[src/rtl/fetch_refill_axi.sv]
// ============================================================================
// Module   : fetch_refill_axi
// Function : I-fetch miss engine: uncached single reads and wrapping line
//            refills over AXI, with rresp/rlast checking and snoop masking.
//            Optional critical-word forwarding when FETCH_REFILL_CWF_EN is
//            defined.
// Revision : 1.0 - initial release
// ============================================================================
`default_nettype none

module fetch_refill_axi #(
  parameter int         LINE_WORDS  = 16,
  parameter logic [3:0] AXI_ID      = 4'd0,
  parameter int         SNOOP_IDX_W = 7,
  parameter int         PD_W        = 36
) (
  input  logic                          clk,
  input  logic                          resetn,
  input  logic [31:0]                   pc,
  input  logic                          cctrl_miss,
  input  logic                          cctrl_uncached,
  input  logic                          snoop_hit,
  input  logic [31:0]                   snoop_addr,
  output logic [31:0]                   snoop_query_addr,
  input  logic                          snoop_query_hit,
  output logic [31:0]                   predecode_dout,
  input  logic [PD_W-1:0]               predecode_din,
  output logic                          update_data_wea,
  output logic [31:0]                   update_data_addr,
  output logic [PD_W-1:0]               update_data_din,
  output logic                          update_tag_wea,
  output logic [32:0]                   update_tag,
  output logic                          buffer_uncached_we,
  output logic [31:0]                   buffer_uncached_addr,
  output logic [PD_W-1:0]               buffer_uncached_din,
  output logic                          buffer_refilled_we,
  output logic [$clog2(LINE_WORDS)-1:0] buffer_refilled_addr,
  output logic [PD_W-1:0]               buffer_refilled_din,
  output logic                          buffer_refilled_reset,
  output logic                          fetch_cwf_valid,
  output logic [PD_W-1:0]               fetch_cwf_din,
  output logic                          fetch_err,
  output logic [3:0]                    axi_m_arid,
  output logic [31:0]                   axi_m_araddr,
  output logic [7:0]                    axi_m_arlen,
  output logic [2:0]                    axi_m_arsize,
  output logic [1:0]                    axi_m_arburst,
  output logic                          axi_m_aruser,
  output logic                          axi_m_arvalid,
  input  logic                          axi_m_arready,
  input  logic [3:0]                    axi_m_rid,
  input  logic [31:0]                   axi_m_rdata,
  input  logic [1:0]                    axi_m_rresp,
  input  logic                          axi_m_rlast,
  input  logic                          axi_m_rvalid,
  output logic                          axi_m_rready
);

  localparam int              WP_W = $clog2(LINE_WORDS);
  localparam int              OFS  = WP_W + 2;
  localparam int              SHI  = OFS + SNOOP_IDX_W - 1;
  localparam logic [WP_W-1:0] LAST = WP_W'(LINE_WORDS - 1);

  typedef enum logic [2:0] {
    S_IDLE     = 3'd0,
    S_UNC_ADDR = 3'd1,
    S_UNC_DATA = 3'd2,
    S_REF_ADDR = 3'd3,
    S_REF_DATA = 3'd4,
    S_COMMIT   = 3'd5
  } state_t;

  state_t          r_state;
  state_t          w_next;
  logic [31:0]     r_curaddr;
  logic [WP_W-1:0] r_wptr;
  logic [WP_W-1:0] r_cnt;
  logic            r_err;
  logic            r_snoop_hit;
  logic [31:0]     r_araddr;
  logic [7:0]      r_arlen;
  logic [2:0]      r_arsize;
  logic [1:0]      r_arburst;
  logic            r_aruser;
  logic            r_arvalid;

  logic            w_beat;
  logic            w_rlast_bad;
  logic            w_snoop_match;
  logic            w_unused;

  assign w_beat        = axi_m_rvalid && (axi_m_rid == AXI_ID);
  assign w_rlast_bad   = axi_m_rlast != (r_cnt == LAST);
  assign w_snoop_match = snoop_hit && (r_state != S_IDLE) &&
                         (snoop_addr[SHI:OFS] == r_curaddr[SHI:OFS]);

  assign axi_m_arid    = AXI_ID;
  assign axi_m_araddr  = r_araddr;
  assign axi_m_arlen   = r_arlen;
  assign axi_m_arsize  = r_arsize;
  assign axi_m_arburst = r_arburst;
  assign axi_m_aruser  = r_aruser;
  assign axi_m_arvalid = r_arvalid;
  assign axi_m_rready  = 1'b1;

  assign snoop_query_addr     = r_curaddr;
  assign predecode_dout       = axi_m_rdata;
  assign update_data_addr     = {r_curaddr[31:OFS], r_wptr, 2'b00};
  assign update_data_din      = predecode_din;
  assign buffer_uncached_addr = r_curaddr;
  assign buffer_uncached_din  = predecode_din;
  assign buffer_refilled_addr = r_wptr;
  assign buffer_refilled_din  = predecode_din;

`ifdef FETCH_REFILL_CWF_EN
  assign fetch_cwf_din = predecode_din;
`else
  assign fetch_cwf_din = '0;
`endif

  assign w_unused = &{1'b0, snoop_addr[31:SHI+1], snoop_addr[OFS-1:0], axi_m_rresp[0]};

  always_ff @(posedge clk) begin
    if (!resetn) r_state <= S_IDLE;
    else         r_state <= w_next;
  end

  always_comb begin
    w_next                = r_state;
    update_data_wea       = 1'b0;
    update_tag_wea        = 1'b0;
    update_tag            = {1'b0, r_curaddr};
    buffer_uncached_we    = 1'b0;
    buffer_refilled_we    = 1'b0;
    buffer_refilled_reset = 1'b0;
    fetch_cwf_valid       = 1'b0;
    fetch_err             = 1'b0;
    case (r_state)
      S_IDLE: begin
        if (cctrl_uncached)  w_next = S_UNC_ADDR;
        else if (cctrl_miss) w_next = S_REF_ADDR;
      end
      // A snoop-filter hit cancels the request before the handshake counts.
      S_UNC_ADDR, S_REF_ADDR: begin
        if (snoop_query_hit)    w_next = S_IDLE;
        else if (axi_m_arready) w_next = (r_state == S_UNC_ADDR) ? S_UNC_DATA : S_REF_DATA;
      end
      S_UNC_DATA: begin
        if (w_beat) begin
          if (axi_m_rresp[1]) fetch_err          = 1'b1;
          else                buffer_uncached_we = !r_snoop_hit;
          w_next = S_IDLE;
        end
      end
      S_REF_DATA: begin
        if (w_beat) begin
          update_data_wea    = !r_snoop_hit;
          buffer_refilled_we = !r_snoop_hit;
          update_tag_wea     = !r_snoop_hit;
`ifdef FETCH_REFILL_CWF_EN
          fetch_cwf_valid    = (r_cnt == '0) && !r_snoop_hit && !r_err && !axi_m_rresp[1];
`endif
          if (r_cnt == LAST) w_next = S_COMMIT;
        end
      end
      S_COMMIT: begin
        buffer_refilled_reset = 1'b1;
        if (r_err) begin
          fetch_err = 1'b1;
        end else if (!r_snoop_hit) begin
          update_tag_wea = 1'b1;
          update_tag     = {1'b1, r_curaddr};
        end
        w_next = S_IDLE;
      end
      default: w_next = S_IDLE;
    endcase
  end

  always_ff @(posedge clk) begin
    if (!resetn) begin
      r_curaddr   <= '0;
      r_wptr      <= '0;
      r_cnt       <= '0;
      r_err       <= 1'b0;
      r_snoop_hit <= 1'b0;
      r_araddr    <= '0;
      r_arlen     <= '0;
      r_arsize    <= '0;
      r_arburst   <= '0;
      r_aruser    <= 1'b0;
      r_arvalid   <= 1'b0;
    end else begin
      if (w_next == S_IDLE)  r_snoop_hit <= 1'b0;
      else if (w_snoop_match) r_snoop_hit <= 1'b1;
      case (r_state)
        S_IDLE: begin
          if (cctrl_uncached) begin
            r_curaddr <= pc;
            r_araddr  <= pc;
            r_arlen   <= 8'd0;
            r_arsize  <= 3'b010;
            r_arburst <= 2'b01;
            r_aruser  <= 1'b1;
            r_arvalid <= 1'b1;
          end else if (cctrl_miss) begin
            r_curaddr <= pc;
            r_wptr    <= pc[OFS-1:2];
            r_cnt     <= '0;
            r_err     <= 1'b0;
            r_araddr  <= pc;
            r_arlen   <= 8'(LINE_WORDS - 1);
            r_arsize  <= 3'b010;
            r_arburst <= 2'b10;
            r_aruser  <= 1'b0;
            r_arvalid <= 1'b1;
          end
        end
        S_UNC_ADDR, S_REF_ADDR: begin
          if (snoop_query_hit || axi_m_arready) r_arvalid <= 1'b0;
        end
        S_REF_DATA: begin
          if (w_beat) begin
            r_wptr <= r_wptr + 1'b1;
            r_cnt  <= r_cnt + 1'b1;
            if (axi_m_rresp[1] || w_rlast_bad) r_err <= 1'b1;
          end
        end
        default: ;
      endcase
    end
  end

endmodule

`default_nettype wire

[config.mk]
export PLATFORM = ihp-sg13g2
export DESIGN_NAME = fetch_refill_axi
export DESIGN_NICKNAME = d
export VERILOG_FILES = /design/src/rtl/fetch_refill_axi.sv
export SDC_FILE = /design/constraint.sdc
export NUM_CORES = 1
export LEC_CHECK = 0
export ABC_CLOCK_PERIOD_IN_PS = 1500
export BUFFER_PORTS_ARGS = -buffer_cell sg13g2_buf_2
export CAP_MARGIN = 20
export CORE_MARGIN = 20
export CORE_UTILIZATION = 33
export CTS_BUF_LIST = sg13g2_buf_16
export CTS_CLUSTER_SIZE = 6
export DETAILED_ROUTE_END_ITERATION = 16
export PLACE_DENSITY = 0.79
export SLEW_MARGIN = 25
export SYNTH_ARGS = -nofsm -noshare
export SYNTH_HDL_FRONTEND = slang
export SYNTH_SLANG_ARGS = --single-unit
[constraint.sdc]
create_clock -name clk -period 1.5 [get_ports clk]
set_clock_uncertainty 0.1 [all_clocks]
set_input_delay 0.45 -clock clk [delete_from_list [all_inputs] [get_ports clk]]
set_output_delay 0.45 -clock clk [all_outputs]
set_load 0.05 [all_outputs]
==> results.json, run 1 <==
{
  "worstHoldPathCells": 2,
  "power_density_mw_per_mm2": 603,
  "rsz0062_at_grt": "true",
  "dr.pass1.iters": 4,
  "die-area_mm2": 0.0341,
  "seq_power_share_pct": 41.0,
  "ys_seq_area_share_pct": 34.7,
  "antenna_left": 0,
  "initial_core_util_pct": 34.2,
  "yosysTopAreaCellShare_pct": 34.7,
  "avgSynthCellArea_um2": 12.4,
  "switching_share_pct": 33.0,
  "io_buffers": 230,
  "max_freq_ghz": 0.592,
  "cts_made_buffers": 9,
  "grt_pass1_wl_um": 24400,
  "worstSetupPathType": "in2out",
  "cts_tree": "done",
  "cts_root_buf": "buf_16",
  "taps": 0,
  "clkLatencyLatePin_ns": 0.16,
  "peakVddDrop_mv": 6.25,
  "r2r_cells": 7,
  "fin_setup_tns_ns": -0.796,
  "syn_inst": 557,
  "p_int_w": 0.00327,
  "setup_slack_ns": -0.189,
  "clock_sinks": 49,
  "synthTopCellsByArea": "dfrbpq_1 35%, buf_1 34%, mux2_1 8.9%",
  "syn_area_mm2": 0.00691,
  "synth_ff_type": "dfrbpq_1",
  "p_leak_nw": 813,
  "via_count": 2627,
  "cp-end-kind": "primary output",
  "avgRoutedWirePerCell_um": 29.7,
  "grt_overflow": 0,
  "drv_slew": 0,
  "post_layout_nonfiller_instances": 602,
  "p_sw_w": 0.00161,
  "hold_violations": 0,
  "antenna_found_initial": 0,
  "period_minus_slack_ns": 1.69,
  "synth_cell_types": 32,
  "core_mm2": 0.0202,
  "io-pin-count": 515,
  "grt_pass1_vias": 2965,
  "drive_above_1_share_pct": 43.4,
  "ys_warn_count": 1,
  "cp.required_ns": 0.95,
  "clockBufferDepth": 2,
  "diodes": 0,
  "finalCritPeriodShare_pct": 113,
  "grt_max_degree": 9,
  "hpwl_um": 15600,
  "area_delta_synth_final_pct": 17.1,
  "fin_util_pct": 40.1,
  "num_rows": 37,
  "max_cap_violations": 0,
  "crit_path_start_kind": "input port",
  "synth_area_leader_cell": "dfrbpq_1",
  "fin_nets": 744,
  "drcViolationCount": 0,
  "tightest_slew_ns": 0.230,
  "path_max_fanout": 3,
  "clock_power_share_pct": 26.5,
  "drv_fanout": 0,
  "cts_hold_buffers": 0,
  "combPwrFrac_pct": 32.5,
  "htree_levels": 3,
  "gp_congestion": 0.637,
  "fillers": 1277,
  "die_height_um": 185,
  "crit_arrival_ns": 1.14,
  "grt_usage_pct": 6.69,
  "holdWs_ns": 0.208,
  "status": "finished, violations left",
  "first_iter_violations": 118,
  "placed_cells": 581,
  "hold_class": "reg2reg",
  "relSlewSlack_pct": 90.8,
  "totalWireLength_um": 17900,
  "violations": "negative setup slack",
  "setup_violations": 5,
  "ys_ff_latch": 49,
  "clk_pin_slew_ns": 0.02,
  "via_per_inst": 4.36,
  "fp.dieW_um": 185
}
-- critical path: stages --
cell and delay (ns):
buf_16 0.06, nor4_2 0.15, and2_2 0.15, nand2_2 0.06, nor2_2 0.07, buf_2 0.11, buf_8 0.09
-- registers in the layout (all words and copies together), names as in the netlist --
name and cells:
axi_m_arlen 1, axi_m_arsize 1, r_state 3, r_err 1, axi_m_arburst 1, r_snoop_hit 1, axi_m_arvalid 1, r_cnt 4
buffer_refilled_addr 4, axi_m_araddr 32
-- routing by layer --
metal   GRT usage (%)  vias up  wire, um
Metal1              -     1474         -
Metal2           15.0     1103      9220
Metal3           11.5       50      8360
Metal4          0.664        0       313
Metal5              0        -         0
-- final timing paths --
kind,startpoint,to,slack [ns]
setup / recovery,axi_m_rid[1],update_data_wea,-0.19
hold / removal,r_cnt[2],r_cnt[2],0.21
setup reg to reg,r_state[2],r_cnt[3],0.13
hold reg to reg,r_cnt[2],r_cnt[2],0.21
-- what timing repair did --
item | 4_1_cts | 5_1_grt
pin swaps | 6 | 2
gates resized for setup | 15 | 1
endpoints found under the setup margin | 5 | 8
setup buffers | 8 | 2
-- logic make-up after synthesis --
group / after synthesis / synth area share, %
XOR/XNOR: 9 / 1.89
AND/OR/NAND/NOR: 90 / 11.8
other: 2 / 0.210
flip-flops: 49 / 34.7
buffers and inverters: 343 / 37.7
multiplexers: 34 / 8.93
AO/OA/AOI/OAI: 30 / 4.70
-- per-stage QoR --
| step | setup WS (ns) | power (W) | area (um2) |
|---|---|---|---|
| detailed placement | -0.228 | 0.00360 | 7490 |
| finish | -0.189 | 0.00488 | 8090 |
| global placement | -0.209 | 0.00358 | 7490 |
| global route | -0.242 | 0.00505 | 8090 |
| CTS | -0.174 | 0.00492 | 8110 |
| floorplan | -0.288 | 0.00370 | 7650 |
-- placed cells by master (no fill, tap or decap), drive strengths merged, types with 2 or more instances in the layout --
cell type,n
tielo,49
or4,2
dfrbpq,49
o21ai,8
buf,273
a21oi,12
nand2,14
and2,35
nand3,4
nor2,12
mux2,34
nor3,5
xor2,7
a221oi,7
nor4,3
xnor2,2
tiehi,50
a21o,2
nand2b,3
inv,18
nor2b,7
nand4,2
-- area by class of cell --
cell class                      count  area, um2  share of cell area [%]
Timing Repair Buffer              264       2540                    31.4
Clock buffer                        9        408                    5.04
Inverter                           11       59.9                   0.740
Sequential cell                    49       2400                    29.7
Tie cell                           99        719                    8.88
Multi-Input combinational cell    163       1930                    23.9
Clock inverter                      7       38.1                   0.471
-- cells in the mapped netlist, types with 2 or more instances --
cell        n
nand4_1     2
xor2_1      7
a221oi_1    7
nor4_1      3
inv_1      11
nand2_1    14
a21o_1      2
mux2_1     34
or4_1       2
nand3_1     4
nor2b_1     4
a21oi_1    11
buf_16      3
o21ai_1     8
nor3_1      4
xnor2_1     2
nand2b_1    3
dfrbpq_1   49
nor2_1     12
buf_1     327
nor2b_2     3
and2_1     35
-- power by group through the flow --
stage,sequential [W],combinational [W],clock [W]
global route,0.00202,0.00166,0.00137
CTS,0.00200,0.00159,0.00133
floorplan,0.00215,0.00155,0
detailed placement,0.00202,0.00158,0
finish,0.00200,0.00159,0.00130
global placement,0.00201,0.00157,0
(Power assumes the default switching activity.)
==> run 2, diff against run 1 <==
--- a/config.mk
+++ b/config.mk
@@ -5,6 +5,7 @@
 export SDC_FILE = /design/constraint.sdc
 export NUM_CORES = 1
 export LEC_CHECK = 0
+export ABC_AREA = 1
 export ABC_CLOCK_PERIOD_IN_PS = 1500
 export BUFFER_PORTS_ARGS = -buffer_cell sg13g2_buf_2
 export CAP_MARGIN = 20
@@ -13,7 +14,7 @@
 export CTS_BUF_LIST = sg13g2_buf_16
 export CTS_CLUSTER_SIZE = 6
 export DETAILED_ROUTE_END_ITERATION = 16
-export PLACE_DENSITY = 0.79
+export PLACE_DENSITY = 0.8
 export SLEW_MARGIN = 25
 export SYNTH_ARGS = -nofsm -noshare
 export SYNTH_HDL_FRONTEND = slang
==> results.json, run 2 <==
{
  "cts_root_buf": "buf_16",
  "first_iter_violations": 140,
  "area_delta_synth_final_pct": 17.1,
  "synth_ff_type": "dfrbpq_1",
  "drive_above_1_share_pct": 40.8,
  "ys_warn_count": 1,
  "wl_metal2_um": 10100,
  "layout_common_cells": "228 x buf_2, 55 x inv_1, 50 x tiehi",
  "drv_slew": 0,
  "grt_pass1_wl_um": 25600,
  "antenna_found_initial": 0,
  "die-area_mm2": 0.0337,
  "fp.dieW_um": 183,
  "post_layout_nonfiller_instances": 657,
  "num_rows": 37,
  "io_buffers": 230,
  "synth_comb_area_leader": "buffers and inverters",
  "grt_usage_pct": 7.03,
  "status": "finished, violations left",
  "worstSetupPathType": "in2out",
  "avgSynthCellArea_um2": 10.9,
  "finalCritPeriodShare_pct": 109,
  "avgRoutedWirePerCell_um": 28.5,
  "dr.pass1.iters": 4,
  "synth-xor-area-share_pct": 0.427,
  "regArea_mm2": 0.00240,
  "ys_ff_latch": 49,
  "totalWireLength_um": 18700,
  "final_area_mm2": 0.00796,
  "period_minus_slack_ns": 1.64,
  "holdWs_ns": 0.195,
  "yosysMostFrequentCell": "buf_1",
  "via_count": 2965,
  "rr_endpoint": "r_cnt[1]",
  "cp.required_ns": 0.95,
  "tightest_slew_ns": 0.173,
  "synthTopCellsByArea": "dfrbpq_1 35%, buf_1 35%, a21oi_1 6.5%",
  "peakVddDrop_mv": 4.45,
  "cts_made_buffers": 9,
  "clk_pin_slew_ns": 0.02,
  "fillers": 1283,
  "min-delay-start": "r_cnt[2]",
  "fin_setup_tns_ns": -0.573,
  "cp-end-kind": "primary output",
  "grt_overflow": 0,
  "hold_violations": 0,
  "max_cap_violations": 0,
  "antenna_left": 0,
  "p_leak_nw": 805,
  "clkLatencyLatePin_ns": 0.16,
  "placed_area_mm2": 0.00738,
  "combPwrFrac_pct": 36.5,
  "violations": "negative setup slack",
  "setup_violations": 5,
  "synthSimpleGateAreaFrac_pct": 11.2,
  "routed.top_layer": "Metal4",
  "via_per_inst": 4.51,
  "seq_power_share_pct": 39.1,
  "taps": 0,
  "syn_inst": 623,
  "synth.area.mux_share_pct": 0,
  "core_mm2": 0.0200,
  "metal4_length_um": 399,
  "cts_tree": "done",
  "clock_power_share_pct": 24.4,
  "p_int_w": 0.00330,
  "cts_hold_buffers": 0,
  "rsz0062_at_grt": "true",
  "r2r-start": "r_state[2]",
  "p_sw_w": 0.00202,
  "grt_max_degree": 9,
  "multi_input_area_mm2": 0.00167,
  "hold_class": "reg2reg",
  "drcViolationCount": 0,
  "path_max_fanout": 4,
  "synth_cell_types": 28,
  "switching_share_pct": 37.9,
  "wl_metal3_um": 8190,
  "diodes": 0,
  "initial_core_util_pct": 34.0,
  "largest_reg_flops": 32,
  "io-pin-count": 515,
  "hold_end": "r_cnt[2]",
  "synth_area_leader_cell": "dfrbpq_1",
  "grt_pass1_vias": 3098,
  "mostFrequentLayoutCell": "buf_2",
  "relSlewSlack_pct": 93.1,
  "placed_cells": 640,
  "max_freq_ghz": 0.611,
  "power.total_w": 0.00532,
  "worstHoldPathCells": 2,
  "r2r_cells": 8,
  "clock_sinks": 49,
  "drv_fanout": 0,
  "fin_nets": 799,
  "htree_levels": 3,
  "reg2reg_slack_ns": 0.22,
  "hpwl_um": 16300,
  "crit_path_start_kind": "input port",
  "power_density_mw_per_mm2": 668,
  "clockBufferDepth": 2,
  "gp_congestion": 0.572,
  "crit_arrival_ns": 1.09,
  "synth_commonest_cells": "328 x buf_1, 50 x inv_1, 49 x a21oi_1, 49 x dfrbpq_1, 39 x o21ai_1",
  "syn_area_mm2": 0.00679,
  "ys_seq_area_share_pct": 35.3,
  "die_height_um": 183,
  "synth_compound_area_share_pct": 12.3,
  "setup_slack_ns": -0.137,
  "yosysTopAreaCellShare_pct": 35.3
}
==> run 2: changes by cell type in the layout (fill, tap and decap cells not counted), sizes merged, moves of 31 or more <==
cell / delta
o21ai: +31
a21oi: +38
mux2: -34
and2: -35
inv: +40
==> run 2: logic make-up after synthesis <==
family | after synthesis
buffers and inverters | 386
AND/OR/NAND/NOR | 93
other | 2
AO/OA/AOI/OAI | 91
XOR/XNOR | 2
flip-flops | 49
==> run 2: area by class of cell <==
type	instances	area share [%]
Timing Repair Buffer	256	30.6
Sequential cell	49	30.2
Multi-Input combinational cell	186	21.0
Tie cell	99	9.03
Clock buffer	9	5.13
Inverter	51	3.56
Clock inverter	7	0.479
==> run 2: power groups by stage <==
stage,registers (W),logic [W],clock network (W)
6_report,0.00208,0.00194,0.00130
5_1_grt,0.00210,0.00204,0.00139
4_1_cts,0.00208,0.00195,0.00134
3_5_place_dp,0.00210,0.00194,0
3_3_place_gp,0.00209,0.00193,0
2_1_floorplan,0.00228,0.00173,0
==> run 2: what timing repair did <==
item / in CTS / in global routing
pin swaps: 3 / 2
resized for setup: 11 / 3
setup buffers: 1 / 0
endpoints found under the setup margin: 5 / 6
==> run 2: how the worst max path moves through the flow <==
stage | from | endpoint | slack [ns] | cells past startpoint
after CTS | axi_m_rid[0] | buffer_refilled_we | -0.11 | 8
after detailed placement | axi_m_rid[0] | update_tag_wea | -0.16 | 8
after floorplan | axi_m_rid[2] | update_tag_wea | -0.25 | 5
after global routing | axi_m_rid[0] | buffer_refilled_we | -0.22 | 8
final | axi_m_rid[2] | buffer_refilled_we | -0.14 | 7
after global placement | axi_m_rid[2] | buffer_uncached_we | -0.13 | 6
==> run 2: critical path, stage by stage <==
cell     delay (ns)
buf_2          0.06
or2_1          0.11
nor2_2         0.10
nand2_2        0.07
nor2_2         0.08
buf_2          0.11
buf_8          0.10
==> run 2: routing by layer <==
layer	GRT usage, %	vias up
Metal1	-	1610
Metal2	16.8	1305
Metal3	11.4	50
Metal4	0.509	0
Metal5	0	-
==> run 2: metrics by stage <==
stage	worst slack (ns)	utilization, %
CTS	-0.114	39.6
detailed placement	-0.162	36.9
global route	-0.217	39.8
global placement	-0.135	36.9
finish	-0.137	39.8
floorplan	-0.248	-
==> run 3, diff against run 2 <==
--- a/config.mk
+++ b/config.mk
@@ -6,15 +6,15 @@
 export NUM_CORES = 1
 export LEC_CHECK = 0
 export ABC_AREA = 1
-export ABC_CLOCK_PERIOD_IN_PS = 1500
+export ABC_CLOCK_PERIOD_IN_PS = 1900
 export BUFFER_PORTS_ARGS = -buffer_cell sg13g2_buf_2
 export CAP_MARGIN = 20
-export CORE_MARGIN = 20
-export CORE_UTILIZATION = 33
-export CTS_BUF_LIST = sg13g2_buf_16
+export CORE_AREA = 20 20 157 160
+export CTS_BUF_LIST = sg13g2_buf_4
 export CTS_CLUSTER_SIZE = 6
 export DETAILED_ROUTE_END_ITERATION = 16
-export PLACE_DENSITY = 0.8
+export DIE_AREA = 0 0 177 180
+export PLACE_DENSITY = 0.84
 export SLEW_MARGIN = 25
 export SYNTH_ARGS = -nofsm -noshare
 export SYNTH_HDL_FRONTEND = slang
==> constraint.sdc (replaced) <==
create_clock -name clk -period 1.9 [get_ports clk]
set_clock_uncertainty 0.1 [all_clocks]
set_input_delay 0.57 -clock clk [delete_from_list [all_inputs] [get_ports clk]]
set_output_delay 0.57 -clock clk [all_outputs]
set_load 0.05 [all_outputs]
==> results.json, run 3 (same netlist as run 2, synthesis figures left out) <==
{
  "mostFrequentLayoutCell": "buf_2",
  "fin_setup_tns_ns": 0,
  "layout_common_cells": "230 x buf_2, 57 x inv_1, 50 x tiehi",
  "crit_arrival_ns": 1.22,
  "drv_fanout": 0,
  "htree_levels": 3,
  "cp-end-kind": "primary output",
  "cts_root_buf": "buf_4",
  "max_cap_violations": 0,
  "io_buffers": 230,
  "totalWireLength_um": 19200,
  "taps": 0,
  "power_density_mw_per_mm2": 474,
  "hpwl_um": 16800,
  "gp_congestion": 0.550,
  "initial_core_util_pct": 36.5,
  "cp.required_ns": 1.23,
  "num_rows": 36,
  "status": "finished clean",
  "first_iter_violations": 126,
  "drcViolationCount": 0,
  "grt_overflow": 0,
  "hold_violations": 0,
  "post_layout_nonfiller_instances": 654,
  "fin_util_pct": 40.9,
  "grt_pass1_vias": 3134,
  "fillers": 1228,
  "cts_tree": "done",
  "via_per_inst": 4.62,
  "drv_slew": 0,
  "avgRoutedWirePerCell_um": 29.3,
  "clock_sinks": 49,
  "via_count": 3020,
  "grt_usage_pct": 7.74,
  "placed_cells": 637,
  "largest_reg_flops": 32,
  "period_minus_slack_ns": 1.89,
  "drive_above_1_share_pct": 39.9,
  "power.total_w": 0.00360,
  "dr.pass1.iters": 4,
  "path_max_fanout": 4,
  "regArea_mm2": 0.00240,
  "worstSetupPathType": "in2out",
  "hold_class": "reg2reg",
  "relSlewSlack_pct": 92.4,
  "peakVddDrop_mv": 4.05,
  "cts_made_buffers": 9,
  "r2r-start": "r_state[1]",
  "fp.dieW_um": 177,
  "multi_input_area_mm2": 0.00166,
  "die_height_um": 180,
  "clk_pin_slew_ns": 0.05,
  "finalCritPeriodShare_pct": 99.4,
  "io-pin-count": 515,
  "antenna_left": 0,
  "p_leak_nw": 724,
  "setup_violations": 0,
  "crit_path_start_kind": "input port",
  "core_mm2": 0.0186,
  "die-area_mm2": 0.0319,
  "min-delay-start": "r_cnt[2]",
  "fin_nets": 796,
  "tightest_slew_ns": 0.190,
  "diodes": 0,
  "grt_pass1_wl_um": 26600,
  "grt_max_degree": 9,
  "clkLatencyLatePin_ns": 0.23,
  "startpoint": "axi_m_rid[1]",
  "max_freq_ghz": 0.530,
  "antenna_found_initial": 0,
  "clockBufferDepth": 2,
  "area_delta_synth_final_pct": 12.0,
  "final_area_mm2": 0.00761,
  "rsz0062_at_grt": "true",
  "placed_area_mm2": 0.00732
}
==> run 3: cell count changes in the layout (fill, tap and decap cells not counted), moves of 2 or more <==
cell    change
buf_1       -2
buf_2       +2
inv_1       +2
buf_4       +8
buf_16      -9
inv_2       -2
buf_8       -2
==> run 3: layout make-up <==
cell class / count / share of cell area, %
Sequential cell: 49 / 31.6
Clock inverter: 7 / 0.501
Tie cell: 99 / 9.45
Multi-Input combinational cell: 186 / 21.8
Timing Repair Buffer: 253 / 31.3
Clock buffer: 9 / 1.72
Inverter: 51 / 3.67
==> run 3: path summary, 6_finish.rpt <==
path / slack, ns / end / cells after the start
hold / removal: 0.20 / r_cnt[2] / 2
hold reg to reg: 0.20 / r_cnt[2] / 2
setup reg to reg: 0.52 / axi_m_araddr[17] / 6
setup / recovery: 0.01 / update_tag_wea / 8
==> run 3: power by group <==
part | internal (W) | switching, W | total (W)
registers | 0.00154 | 0.0000993 | 0.00164
clock network | 0.000186 | 0.000250 | 0.000437
logic | 0.000350 | 0.00118 | 0.00153
total | 0.00207 | 0.00153 | 0.00360
==> run 3: worst max-delay path, stage by stage <==
cell	delay [ns]
buf_2	0.06
nor2_2	0.06
nand2_2	0.06
nor2_2	0.10
nand2_2	0.07
nor2_2	0.09
or2_1	0.11
buf_8	0.09
==> run 3: per-layer routing <==
metal / global-route usage (%) / wire (um)
Metal2: 18.4 / 10300
Metal3: 12.4 / 8350
Metal4: 0.920 / 561
Metal5: 0 / 0
==> run 3: repair_timing <==
action,CTS,global route
setup buffers,0,1
pin swaps,0,3
hold buffers,0,0
gates resized for setup,1,10
endpoints found under the setup margin,3,5
==> run 3: metrics by stage <==
step | worst slack [ns] | hold WS, ns
CTS | -0.00917 | 0.202
global route | -0.0317 | 0.218
floorplan | -0.179 | 0.165
global placement | 0.0138 | 0.176
finish | 0.0123 | 0.197
detailed placement | -0.00649 | 0.184
